==> config.mk <==
export PLATFORM = ihp-sg13g2
export DESIGN_NAME = md4_block
export DESIGN_NICKNAME = d
export VERILOG_FILES = /design/src/rtl/md4_block.sv
export SDC_FILE = /design/constraint.sdc
export NUM_CORES = 2
export LEC_CHECK = 0
export BUFFER_PORTS_ARGS = -buffer_cell sg13g2_buf_2
export CAP_MARGIN = 20
export CELL_PAD_IN_SITES_DETAIL_PLACEMENT = 0
export CELL_PAD_IN_SITES_GLOBAL_PLACEMENT = 1
export CORE_ASPECT_RATIO = 1.25
export CORE_MARGIN = 20
export CORE_UTILIZATION = 40
export DETAILED_ROUTE_END_ITERATION = 6
export PLACE_DENSITY_LB_ADDON = 0.08
export SYNTH_ARGS = -nofsm -noshare
export SYNTH_HDL_FRONTEND = slang
export SYNTH_SLANG_ARGS = --single-unit
==> constraint.sdc <==
create_clock -name clk -period 5.2 [get_ports clk]
set_clock_uncertainty 0.05 [all_clocks]
set_input_delay 1.04 -clock clk [delete_from_list [all_inputs] [get_ports clk]]
set_output_delay 1.04 -clock clk [all_outputs]
set_load 0.01 [all_outputs]
==> src/rtl/md4_block.sv <==
// rtl/md4_block.sv - iterative MD4 compression, one step per clock
// Latches IV and block on a rising irdy, runs 48 steps, then adds the saved IV back in.
module md4_block (
  input  logic         clk,
  input  logic         rst_n,
  input  logic         irdy,
  input  logic [31:0]  in_a,
  input  logic [31:0]  in_b,
  input  logic [31:0]  in_c,
  input  logic [31:0]  in_d,
  input  logic [511:0] data,
  output logic         ordy,
  output logic [31:0]  out_a,
  output logic [31:0]  out_b,
  output logic [31:0]  out_c,
  output logic [31:0]  out_d
);

  typedef enum logic [1:0] {IDLE, BUSY, FINAL, DONE} state_t;

  state_t      state;
  logic        irdy_q;
  logic [5:0]  step;
  logic [31:0] a, b, c, d;
  logic [31:0] sa, sb, sc, sd;
  logic [31:0] x [16];

  logic        start;
  logic [3:0]  idx;
  logic [3:0]  ki;
  logic [4:0]  sh;
  logic [31:0] f, kc, t, a_new;
  logic [63:0] dbl;

  assign start = irdy & ~irdy_q & ((state == IDLE) | (state == DONE));
  assign idx   = step[3:0];

  // Round function, constant, message index and rotation for the current step.
  always_comb begin
    f  = '0;
    kc = '0;
    ki = idx;
    sh = 5'd3;
    case (step[5:4])
      2'd0: begin
        f  = (b & c) | (~b & d);
        kc = 32'h0000_0000;
        ki = idx;
        case (idx[1:0])
          2'd0: sh = 5'd3;
          2'd1: sh = 5'd7;
          2'd2: sh = 5'd11;
          default: sh = 5'd19;
        endcase
      end
      2'd1: begin
        f  = (b & c) | (b & d) | (c & d);
        kc = 32'h5A82_7999;
        ki = {idx[1:0], idx[3:2]};
        case (idx[1:0])
          2'd0: sh = 5'd3;
          2'd1: sh = 5'd5;
          2'd2: sh = 5'd9;
          default: sh = 5'd13;
        endcase
      end
      default: begin
        f  = b ^ c ^ d;
        kc = 32'h6ED9_EBA1;
        ki = {idx[0], idx[1], idx[2], idx[3]};
        case (idx[1:0])
          2'd0: sh = 5'd3;
          2'd1: sh = 5'd9;
          2'd2: sh = 5'd11;
          default: sh = 5'd15;
        endcase
      end
    endcase
  end

  assign t     = a + f + x[ki] + kc;
  assign dbl   = {t, t} << sh;
  assign a_new = dbl[63:32];

  always_ff @(posedge clk or negedge rst_n) begin
    if (!rst_n) begin
      state  <= IDLE;
      irdy_q <= 1'b0;
      step   <= '0;
      ordy   <= 1'b0;
      out_a  <= '0;
      out_b  <= '0;
      out_c  <= '0;
      out_d  <= '0;
      a      <= '0;
      b      <= '0;
      c      <= '0;
      d      <= '0;
      sa     <= '0;
      sb     <= '0;
      sc     <= '0;
      sd     <= '0;
      for (int i = 0; i < 16; i++) x[i] <= '0;
    end else begin
      irdy_q <= irdy;
      case (state)
        IDLE, DONE: begin
          if (start) begin
            a     <= in_a;
            b     <= in_b;
            c     <= in_c;
            d     <= in_d;
            sa    <= in_a;
            sb    <= in_b;
            sc    <= in_c;
            sd    <= in_d;
            for (int i = 0; i < 16; i++) x[i] <= data[32*i +: 32];
            ordy  <= 1'b0;
            step  <= '0;
            state <= BUSY;
          end
        end
        BUSY: begin
          a <= d;
          b <= a_new;
          c <= b;
          d <= c;
          if (step == 6'd47) begin
            state <= FINAL;
          end else begin
            step <= step + 6'd1;
          end
        end
        FINAL: begin
          out_a <= sa + a;
          out_b <= sb + b;
          out_c <= sc + c;
          out_d <= sd + d;
          ordy  <= 1'b1;
          state <= DONE;
        end
        default: state <= IDLE;
      endcase
    end
  end

endmodule

==> ihp-sg13g2_excerpts/config.mk <==
# Excerpt of ihp-sg13g2/config.mk
# The design's config.mk overrides what is set with ?=.
export DONT_USE_CELLS += \
sg13g2_lgcp_1 \
sg13g2_sighold \
sg13g2_slgcp_1 \
sg13g2_dfrbp_2
export MIN_ROUTING_LAYER    ?= Metal2
export MAX_ROUTING_LAYER    ?= Metal5
==> ihp-sg13g2_excerpts/tech.lef <==
# Excerpt of ihp-sg13g2/lef/sg13g2_tech.lef
LAYER Metal2
  TYPE ROUTING ;
  DIRECTION VERTICAL ;
  PITCH 0.48 ;
  WIDTH 0.20 ;
END Metal2
LAYER Metal3
  TYPE ROUTING ;
  DIRECTION HORIZONTAL ;
  PITCH 0.42 ;
  WIDTH 0.20 ;
END Metal3
LAYER Metal4
  TYPE ROUTING ;
  DIRECTION VERTICAL ;
  PITCH 0.48 ;
  WIDTH 0.20 ;
END Metal4
LAYER Metal5
  TYPE ROUTING ;
  DIRECTION HORIZONTAL ;
  PITCH 0.42 ;
  WIDTH 0.20 ;
END Metal5
# Excerpt of ihp-sg13g2/lef/sg13g2_stdcell.lef
SITE CoreSite
  CLASS CORE ;
  SIZE 0.48 BY 3.78 ;
END CoreSite
==> ihp-sg13g2_excerpts/setRC.tcl <==
# Excerpt of ihp-sg13g2/setRC.tcl
# kohm/um and pF/um, for estimates until the routed wires are extracted.
set_layer_rc -layer Metal2 -resistance 2.53519E-03 -capacitance 1.69121E-04
set_layer_rc -layer Metal3 -resistance 1.54329E-03 -capacitance 1.82832E-04
set_layer_rc -layer Metal4 -resistance 6.31424E-04 -capacitance 1.66454E-04
set_layer_rc -layer Metal5 -resistance 6.84051E-04 -capacitance 8.57431E-05
set_wire_rc -signal -resistance 2.07259E-03 -capacitance 1.73072E-04
set_wire_rc -clock -resistance 2.48603E-03 -capacitance 1.44812E-04
==> ihp-sg13g2_excerpts/cells.lib <==
/* Parts of the Liberty data used for synthesis and timing (excerpt, values as in the source). It
   holds, for a selection of cell families, the type with the most total area after synthesis. It
   also covers part of the worst setup path after layout. Some of that path's arcs have their delay
   table, with only the index points near the path's slews and loads. Everything else is left out.
   */
/* ihp-sg13g2/lib/sg13g2_stdcell_typ_1p20V_25C.lib */
library (sg13g2_stdcell_typ_1p20V_25C) {
  delay_model : table_lookup;
  capacitive_load_unit (1,pf);
  leakage_power_unit : "1pW";
  time_unit : "1ns";
  voltage_unit : "1V";
  nom_temperature : 25;
  nom_voltage : 1.2;
  operating_conditions (sg13g2_stdcell_typ_1p20V_25C) {
    process : 1;
    temperature : 25;
    voltage : 1.2;
  }
  lu_table_template (TIMING_DELAY_7x7ds1) {
    variable_1 : input_net_transition;
    variable_2 : total_output_net_capacitance;
  }
  cell (sg13g2_a21oi_1) {
    area : 9.072;
    pin (Y) {
      direction : "output";
      function : "!((A1*A2)+B1)";
      max_capacitance : 0.3;
      timing () {
        related_pin : "A1";
        timing_sense : negative_unate;
        timing_type : combinational;
        cell_rise (TIMING_DELAY_7x7ds1) {
          index_1 ("0.174, 0.3294");
          index_2 ("0.001, 0.0234, 0.039");
          values ( \
            "0.0867366, 0.238452, 0.33006", \
            "0.104241, 0.286579, 0.384197" \
          );
        }
      }
    }
    pin (A1) {
      direction : "input";
      capacitance : 0.00301392;
      rise_capacitance : 0.00298592;
      fall_capacitance : 0.00304192;
    }
    pin (A2) {
      direction : "input";
      capacitance : 0.00304949;
      rise_capacitance : 0.00309582;
      fall_capacitance : 0.00300316;
    }
    pin (B1) {
      direction : "input";
      capacitance : 0.00287829;
      rise_capacitance : 0.0029488;
      fall_capacitance : 0.00280779;
    }
  }
  cell (sg13g2_buf_1) {
    area : 7.2576;
    cell_leakage_power : 110.317;
    pin (X) {
      direction : "output";
      function : "A";
      max_capacitance : 0.3;
    }
    pin (A) {
      direction : "input";
      capacitance : 0.00226339;
      rise_capacitance : 0.00229273;
      fall_capacitance : 0.00223405;
    }
  }
  cell (sg13g2_dfrbpq_1) {
    area : 48.9888;
    cell_leakage_power : 510.516;
    pin (Q) {
      direction : "output";
      function : "IQ";
      max_capacitance : 0.3;
    }
    pin (CLK) {
      direction : "input";
      capacitance : 0.00276968;
      rise_capacitance : 0.00296935;
      fall_capacitance : 0.00253673;
    }
    pin (D) {
      direction : "input";
      capacitance : 0.00141962;
      rise_capacitance : 0.00140953;
      fall_capacitance : 0.00142972;
    }
    pin (RESET_B) {
      direction : "input";
      capacitance : 0.00508666;
      rise_capacitance : 0.00509659;
      fall_capacitance : 0.00507838;
    }
    ff (IQ,IQN) {
      clear : "RESET_B'";
      clocked_on : "CLK";
      next_state : "D";
    }
  }
  cell (sg13g2_inv_1) {
    area : 5.4432;
    pin (Y) {
      direction : "output";
      function : "!(A)";
      max_capacitance : 0.3;
      timing () {
        related_pin : "A";
        timing_sense : negative_unate;
        timing_type : combinational;
        cell_fall (TIMING_DELAY_7x7ds1) {
          index_1 ("0.174, 0.3294, 0.6408");
          index_2 ("0.001, 0.0234");
          values ( \
            "0.0504068, 0.151895", \
            "0.0639681, 0.20284", \
            "0.0825663, 0.278092" \
          );
        }
      }
    }
    pin (A) {
      direction : "input";
      capacitance : 0.00286745;
      rise_capacitance : 0.0029192;
      fall_capacitance : 0.00281571;
    }
  }
  cell (sg13g2_mux2_1) {
    area : 18.144;
    cell_leakage_power : 246.339;
    pin (X) {
      direction : "output";
      function : "(!S*A0)+(S*A1)";
      max_capacitance : 0.3;
    }
    pin (A0) {
      direction : "input";
      capacitance : 0.00278055;
      rise_capacitance : 0.00282301;
      fall_capacitance : 0.00273808;
    }
    pin (A1) {
      direction : "input";
      capacitance : 0.00288461;
      rise_capacitance : 0.0029269;
      fall_capacitance : 0.00284232;
    }
    pin (S) {
      direction : "input";
      capacitance : 0.00505031;
      rise_capacitance : 0.00509659;
      fall_capacitance : 0.00500403;
    }
  }
  cell (sg13g2_mux4_1) {
    area : 38.1024;
    pin (X) {
      direction : "output";
      function : "(A0*(!S0*!S1))+(A1*(S0*!S1))+(A2*(!S0*S1))+(A3*(S0*S1))";
      max_capacitance : 0.3;
      timing () {
        related_pin : "A2";
        timing_sense : positive_unate;
        timing_type : combinational;
        cell_fall (TIMING_DELAY_7x7ds1) {
          index_1 ("0.0186, 0.0966");
          index_2 ("0.039, 0.0648");
          values ( \
            "0.290518, 0.351305", \
            "0.322916, 0.383259" \
          );
        }
      }
    }
    pin (A0) {
      direction : "input";
      capacitance : 0.0027824;
      rise_capacitance : 0.00282588;
      fall_capacitance : 0.00273892;
    }
    pin (A1) {
      direction : "input";
      capacitance : 0.00275974;
      rise_capacitance : 0.00280055;
      fall_capacitance : 0.00271894;
    }
    pin (A2) {
      direction : "input";
      capacitance : 0.00278105;
      rise_capacitance : 0.0028228;
      fall_capacitance : 0.0027393;
    }
    pin (A3) {
      direction : "input";
      capacitance : 0.00284281;
      rise_capacitance : 0.00288339;
      fall_capacitance : 0.00280222;
    }
    pin (S0) {
      direction : "input";
      capacitance : 0.00824878;
      rise_capacitance : 0.00983066;
      fall_capacitance : 0.0066669;
    }
    pin (S1) {
      direction : "input";
      capacitance : 0.00501805;
      rise_capacitance : 0.0050733;
      fall_capacitance : 0.0049628;
    }
  }
  cell (sg13g2_nor2_1) {
    area : 7.2576;
    pin (Y) {
      direction : "output";
      function : "!(A+B)";
      max_capacitance : 0.3;
      timing () {
        related_pin : "B";
        timing_sense : negative_unate;
        timing_type : combinational;
        cell_rise (TIMING_DELAY_7x7ds1) {
          index_1 ("0.0186, 0.0966, 0.174, 0.3294");
          index_2 ("0.0234, 0.039");
          values ( \
            "0.167884, 0.257977", \
            "0.203188, 0.293381", \
            "0.236449, 0.327929", \
            "0.294866, 0.395804" \
          );
        }
      }
    }
    pin (A) {
      direction : "input";
      capacitance : 0.00304068;
      rise_capacitance : 0.00301218;
      fall_capacitance : 0.00306918;
    }
    pin (B) {
      direction : "input";
      capacitance : 0.00291906;
      rise_capacitance : 0.00299277;
      fall_capacitance : 0.00284534;
    }
  }
  cell (sg13g2_o21ai_1) {
    area : 9.072;
    cell_leakage_power : 126.64;
    pin (Y) {
      direction : "output";
      function : "!((A1+A2)*B1)";
      max_capacitance : 0.3;
    }
    pin (A1) {
      direction : "input";
      capacitance : 0.00337155;
      rise_capacitance : 0.00346418;
      fall_capacitance : 0.00327892;
    }
    pin (A2) {
      direction : "input";
      capacitance : 0.0033406;
      rise_capacitance : 0.00352754;
      fall_capacitance : 0.00315366;
    }
    pin (B1) {
      direction : "input";
      capacitance : 0.00320963;
      rise_capacitance : 0.00329962;
      fall_capacitance : 0.00311964;
    }
  }
  cell (sg13g2_xnor2_1) {
    area : 14.5152;
    cell_leakage_power : 194.767;
    pin (Y) {
      direction : "output";
      function : "!(A^B)";
      max_capacitance : 0.3;
    }
    pin (A) {
      direction : "input";
      capacitance : 0.00562179;
      rise_capacitance : 0.00565498;
      fall_capacitance : 0.0055886;
    }
    pin (B) {
      direction : "input";
      capacitance : 0.00508831;
      rise_capacitance : 0.00510961;
      fall_capacitance : 0.00506701;
    }
  }
}
# Use of the excerpt's cells after synthesis
[synth_cell_usage]
columns = ["cell_type", "n", "total_area_um2"]
rows = [
  ["dfrbpq_1", 906, 44383.9],
  ["mux2_1", 649, 11775.5],
  ["mux4_1", 181, 6896.5],
  ["o21ai_1", 589, 5343.4],
  ["xnor2_1", 339, 4920.7],
  ["buf_1", 605, 4390.8],
  ["a21oi_1", 384, 3483.6],
  ["nor2_1", 314, 2278.9],
  ["inv_1", 213, 1159.4],
  ["types not in the excerpt (30)", 1638, 16677.4],
  ["total", 5818, 101310.1],
]

# Worst setup path after layout, arc by arc
# With extracted wires. A load is pins plus wire; the timer also models wire resistance, so a delay can differ from the table's value at that load.
[layout_path_start]
kind = "reg-to-reg"
launch_clock_arrival_ns = 0.4357
[layout_arcs]
columns = ["cell_type", "arc", "edge_in_out", "input_wire_delay_ns", "input_transition_ns", "load_pF", "cell_delay_ns", "t_out_ns"]
rows = [
  ["dfrbpq_1", "CLK -> Q", "rise -> rise", 0.0000, 0.0346, 0.0515, 0.3072, 0.7428],
  ["mux2_1", "S -> X", "rise -> rise", 0.0005, 0.2131, 0.0095, 0.1726, 0.9159],
  ["mux2_2", "A1 -> X", "rise -> rise", 0.0001, 0.0574, 0.0576, 0.2002, 1.1161],
  ["buf_2", "A -> X", "rise -> rise", 0.0028, 0.1282, 0.0954, 0.2422, 1.3612],
  ["buf_2", "A -> X", "rise -> rise", 0.0018, 0.1999, 0.0748, 0.2357, 1.5987],
  ["buf_2", "A -> X", "rise -> rise", 0.0003, 0.1590, 0.0928, 0.2486, 1.8476],
  ["mux4_1", "S0 -> X", "rise -> fall", 0.0014, 0.1949, 0.0062, 0.2833, 2.1323],
  ["mux4_1", "A2 -> X", "fall -> fall", 0.0001, 0.0488, 0.0622, 0.3546, 2.4870],
  ["nor2_1", "A -> Y", "fall -> rise", 0.0052, 0.2097, 0.0132, 0.1693, 2.6615],
  ["a221oi_1", "C1 -> Y", "rise -> fall", 0.0001, 0.1778, 0.0037, 0.0758, 2.7373],
  ["nor2_1", "B -> Y", "fall -> rise", 0.0000, 0.1117, 0.0242, 0.2138, 2.9512],
  ["inv_1", "A -> Y", "rise -> fall", 0.0005, 0.2138, 0.0116, 0.1063, 3.0580],
  ["a221oi_1", "A1 -> Y", "fall -> rise", 0.0000, 0.0781, 0.0039, 0.1542, 3.2122],
  ["a21o_1", "A2 -> X", "rise -> rise", 0.0000, 0.1186, 0.0201, 0.1855, 3.3978],
  ["nor3_1", "B -> Y", "rise -> fall", 0.0001, 0.0934, 0.0069, 0.0721, 3.4700],
  ["nor3_2", "A -> Y", "fall -> rise", 0.0000, 0.0628, 0.0116, 0.1318, 3.6019],
  ["nand3_1", "B -> Y", "rise -> fall", 0.0001, 0.1096, 0.0289, 0.2611, 3.8631],
  ["a21oi_1", "A1 -> Y", "fall -> rise", 0.0003, 0.2542, 0.0142, 0.1941, 4.0575],
  ["mux2_1", "S -> X", "rise -> fall", 0.0001, 0.1548, 0.0078, 0.2081, 4.2657],
  ["a21o_1", "A2 -> X", "fall -> fall", 0.0001, 0.0475, 0.0124, 0.1449, 4.4106],
  ["a221oi_1", "A2 -> Y", "fall -> rise", 0.0002, 0.0542, 0.0215, 0.3155, 4.7264],
  ["nand2_2", "A -> Y", "rise -> fall", 0.0004, 0.3232, 0.0046, 0.0902, 4.8170],
  ["a221oi_1", "B2 -> Y", "fall -> rise", 0.0000, 0.0700, 0.0021, 0.1365, 4.9535],
]
[layout_capture]
t_arrival_ns = 4.9535
t_required_ns = 5.4391
slack_ns = 0.4856

==> flow_metrics.py <==
metrics = {
    "run_status": {
        "status": "finished with violations",
        "failed_checks": "max-fanout violations",
    },
    "yosys": {
        "syn_nets": 6461,
        "yosysWarnings": 1,
        "netlist.area_leader.share": 0.438,
        "ys.flop_type": "dfrbpq_1",
        "yosysTopAreaCell": "dfrbpq_1",
        "syn_area_per_cell_um2": 17.4,
        "synth.cell_area_mm2": 0.101,
        "ys_ff_latch": 906,
        "ys_seq_area_frac": 0.438,
        "yosysUniqueCellTypes": 39,
        "netlist_instances": 5818,
        "synthTopCellsByArea": "dfrbpq_1 (44%), mux2_1 (12%), mux4_1 (6.8%)",
    },
    "cts": {
        "ctsHoldBuffers": 0,
        "clkLatencyLatePin_ns": 0.44,
        "cts-root-buf": "buf_16",
        "cts_buffers": 163,
        "clock_path_buffers": 4,
        "cts_sinks": 906,
        "cts_tree": "built",
        "clk_pin_slew_worst_paths_ns": 0.03,
        "cts_htree_levels": 5,
    },
    "cells_and_area": {
        "n_antenna_cell": 0,
        "nFillCells": 14800,
        "finalNetCount": 7324,
        "register_area_mm2": 0.0444,
        "layout-drive-gt1-share": 0.151,
        "most-common-layout-cells": "dfrbpq_1 (906), buf_2 (803), mux2_1 (648)",
        "utilization": 0.457,
        "synthToLayoutAreaGrowth_pct": 13.6,
        "multiInputGateArea_mm2": 0.0496,
        "final_common_cell": "dfrbpq_1",
    },
    "worst_setup_path": {
        "cp_data_arrival_time_ns": 4.95,
        "critPathKind": "reg -> reg",
        "critical_path.top_delay_family": "multiplexers",
        "cp_slowest_stage_delay_ns": 0.35,
        "r2r_slack_ns": 0.49,
        "crit_chain": "mux2_1, mux2_2, buf_2, buf_2, buf_2, mux4_1, mux4_1, nor2_1, a221oi_1, nor2_1, inv_1, a221oi_1, a21o_1, nor3_1, nor3_2, nand3_1, a21oi_1, mux2_1, a21o_1, a221oi_1, nand2_2, a221oi_1",
        "cp_num_buf_inv": 4,
        "crit_slowest_cell": "mux4_1",
        "cp.required_ns": 5.44,
        "cpMostUsedCell": "a221oi_1",
        "start_kind": "flop",
        "end_kind": "flop",
        "crit_fanout": 8,
    },
    "placement": {
        "io_buffers": 771,
        "place_congestion": 0.623,
        "dp_hpwl_mm": 231,
    },
    "timing": {
        "setup-violations-final": 0,
        "rsz0062_at_grt": "no",
        "fanout_violations": 1,
        "slew_headroom": 0.488,
        "period_minus_slack_ns": 4.71,
        "max_freq_ghz": 0.212,
        "fin_setup_tns_ns": 0,
        "hold_viol": 0,
        "period_share": 0.907,
        "final_max_slew_viol_count": 0,
        "worstMarginPinSlew_ns": 1.28,
    },
    "floorplan": {
        "die_h_um": 603,
        "num_tap_cells": 0,
        "die_w_um": 490,
        "core-area_mm2": 0.252,
        "start_util": 0.403,
        "ios": 772,
        "rows": 148,
        "die-area_mm2": 0.295,
    },
    "flow_run": {
        "maxCapViolations": 0,
    },
    "detailed_routing": {
        "wire_per_inst_um": 41.3,
        "routed_wl_mm": 276,
        "drtAntennaViolNets": 0,
        "vias_per_cell": 6.54,
        "dr.pass1.iters": 5,
        "vias": 43800,
        "drc": 0,
        "drtIter0Drc": 2232,
    },
    "global_routing": {
        "grt.total_usage": 0.118,
        "grt_pass1_wl_mm": 389,
        "antenna_found_initial": 2,
        "grt_pass1_vias": 46400,
        "grt_max_degree": 17,
        "grt_overflow": 0,
    },
    "hold_path": {
        "hp-class": "reg -> reg",
    },
}
-- sequential cells by signal, indices dropped and copies added, names as in the netlist --
name / cells
x: 512
a: 32
b: 32
c: 32
d: 32
out_a: 32
out_b: 32
out_c: 32
out_d: 32
sa: 32
sb: 32
sc: 32
sd: 32
step: 6
state: 2
irdy_q: 1
ordy: 1
-- synthesized netlist by cell type, types with 8 or more instances --
cell type and count:
or2_1 81, and3_1 23, dfrbpq_1 906, buf_1 605, nor2b_1 54, mux4_1 181, and4_1 8, nor4_1 28
buf_8 26, a22oi_1 63, or4_1 9, a21o_1 79, a21oi_1 384, nand2b_1 87, nand3_1 104, or3_1 37
o21ai_1 589, a221oi_1 82, buf_4 31, nand4_1 38, nand2_1 492, xnor2_1 339, inv_1 213, mux2_1 649
and2_1 132, xor2_1 93, nor3_1 71, nand3b_1 21, buf_2 53, nor2_1 314
-- tightest hold or removal path: cells and delay by family, from the launching register on --
family / cells / cell delay [ns]
simple gates: 1 / 0.04
flops: 1 / 0.17
compound gates: 1 / 0.04
-- routing by layer --
metal | share of wire | wire (um) | vias to the layer above | global-route usage
Metal5 | 0.0000036 | 1 | - | 0
Metal4 | 0.018 | 4890 | 2 | 0.00111
Metal3 | 0.51 | 142000 | 619 | 0.217
Metal2 | 0.47 | 130000 | 20600 | 0.254
Metal1 | - | - | 22600 | -
-- per-stage QoR --
stage,cell area [um^2],setup slack [ns],hold slack [ns],instances
after floorplan,101000,1.55,0.228,5818
after global placement,107000,0.348,0.222,6515
after detailed placement,107000,0.219,0.225,6515
after CTS,115000,0.179,0.232,6693
after global routing,115000,0.0373,0.242,6694
final,115000,0.486,0.229,6694
-- cell type report --
type                    count  area share
clock buffers             178      0.0702
multi-input cells        3978       0.431
inverters                 214      0.0101
repair buffers           1418       0.103
flip-flops and latches    906       0.386
-- logic make-up (layout without fill, tap and decap cells) --
group | count (synthesis) | in the layout | synth area share
flops | 906 | 906 | 0.438
xor+xnor | 432 | 432 | 0.0619
simple gates | 1509 | 1509 | 0.126
mux | 832 | 832 | 0.185
buf+inv | 934 | 1810 | 0.0723
compound gates | 1205 | 1205 | 0.117
-- final timing paths --
kind | endpoint | start | cells past startpoint
worst max-delay path | b[10]$_DFFE_PN0P_ | step[4]$_DFFE_PN0P_ | 22
worst min-delay path | out_d[27]$_DFFE_PN0P_ | out_d[27]$_DFFE_PN0P_ | 2
worst max register to register | b[10]$_DFFE_PN0P_ | step[4]$_DFFE_PN0P_ | 22
worst min register to register | out_d[27]$_DFFE_PN0P_ | out_d[27]$_DFFE_PN0P_ | 2
max in group asynchronous | x[130]$_DFFE_PN0P_ | rst_n | 6
min in group asynchronous | x[227]$_DFFE_PN0P_ | rst_n | 2
-- repair_timing --
item	CTS	global route
setup buffers	0	1
gates resized for setup	0	6
endpoints found under the setup margin	0	21
Power is not shown: default switching activity piles up to over one toggle a cycle in this logic, so the estimate is an artifact.
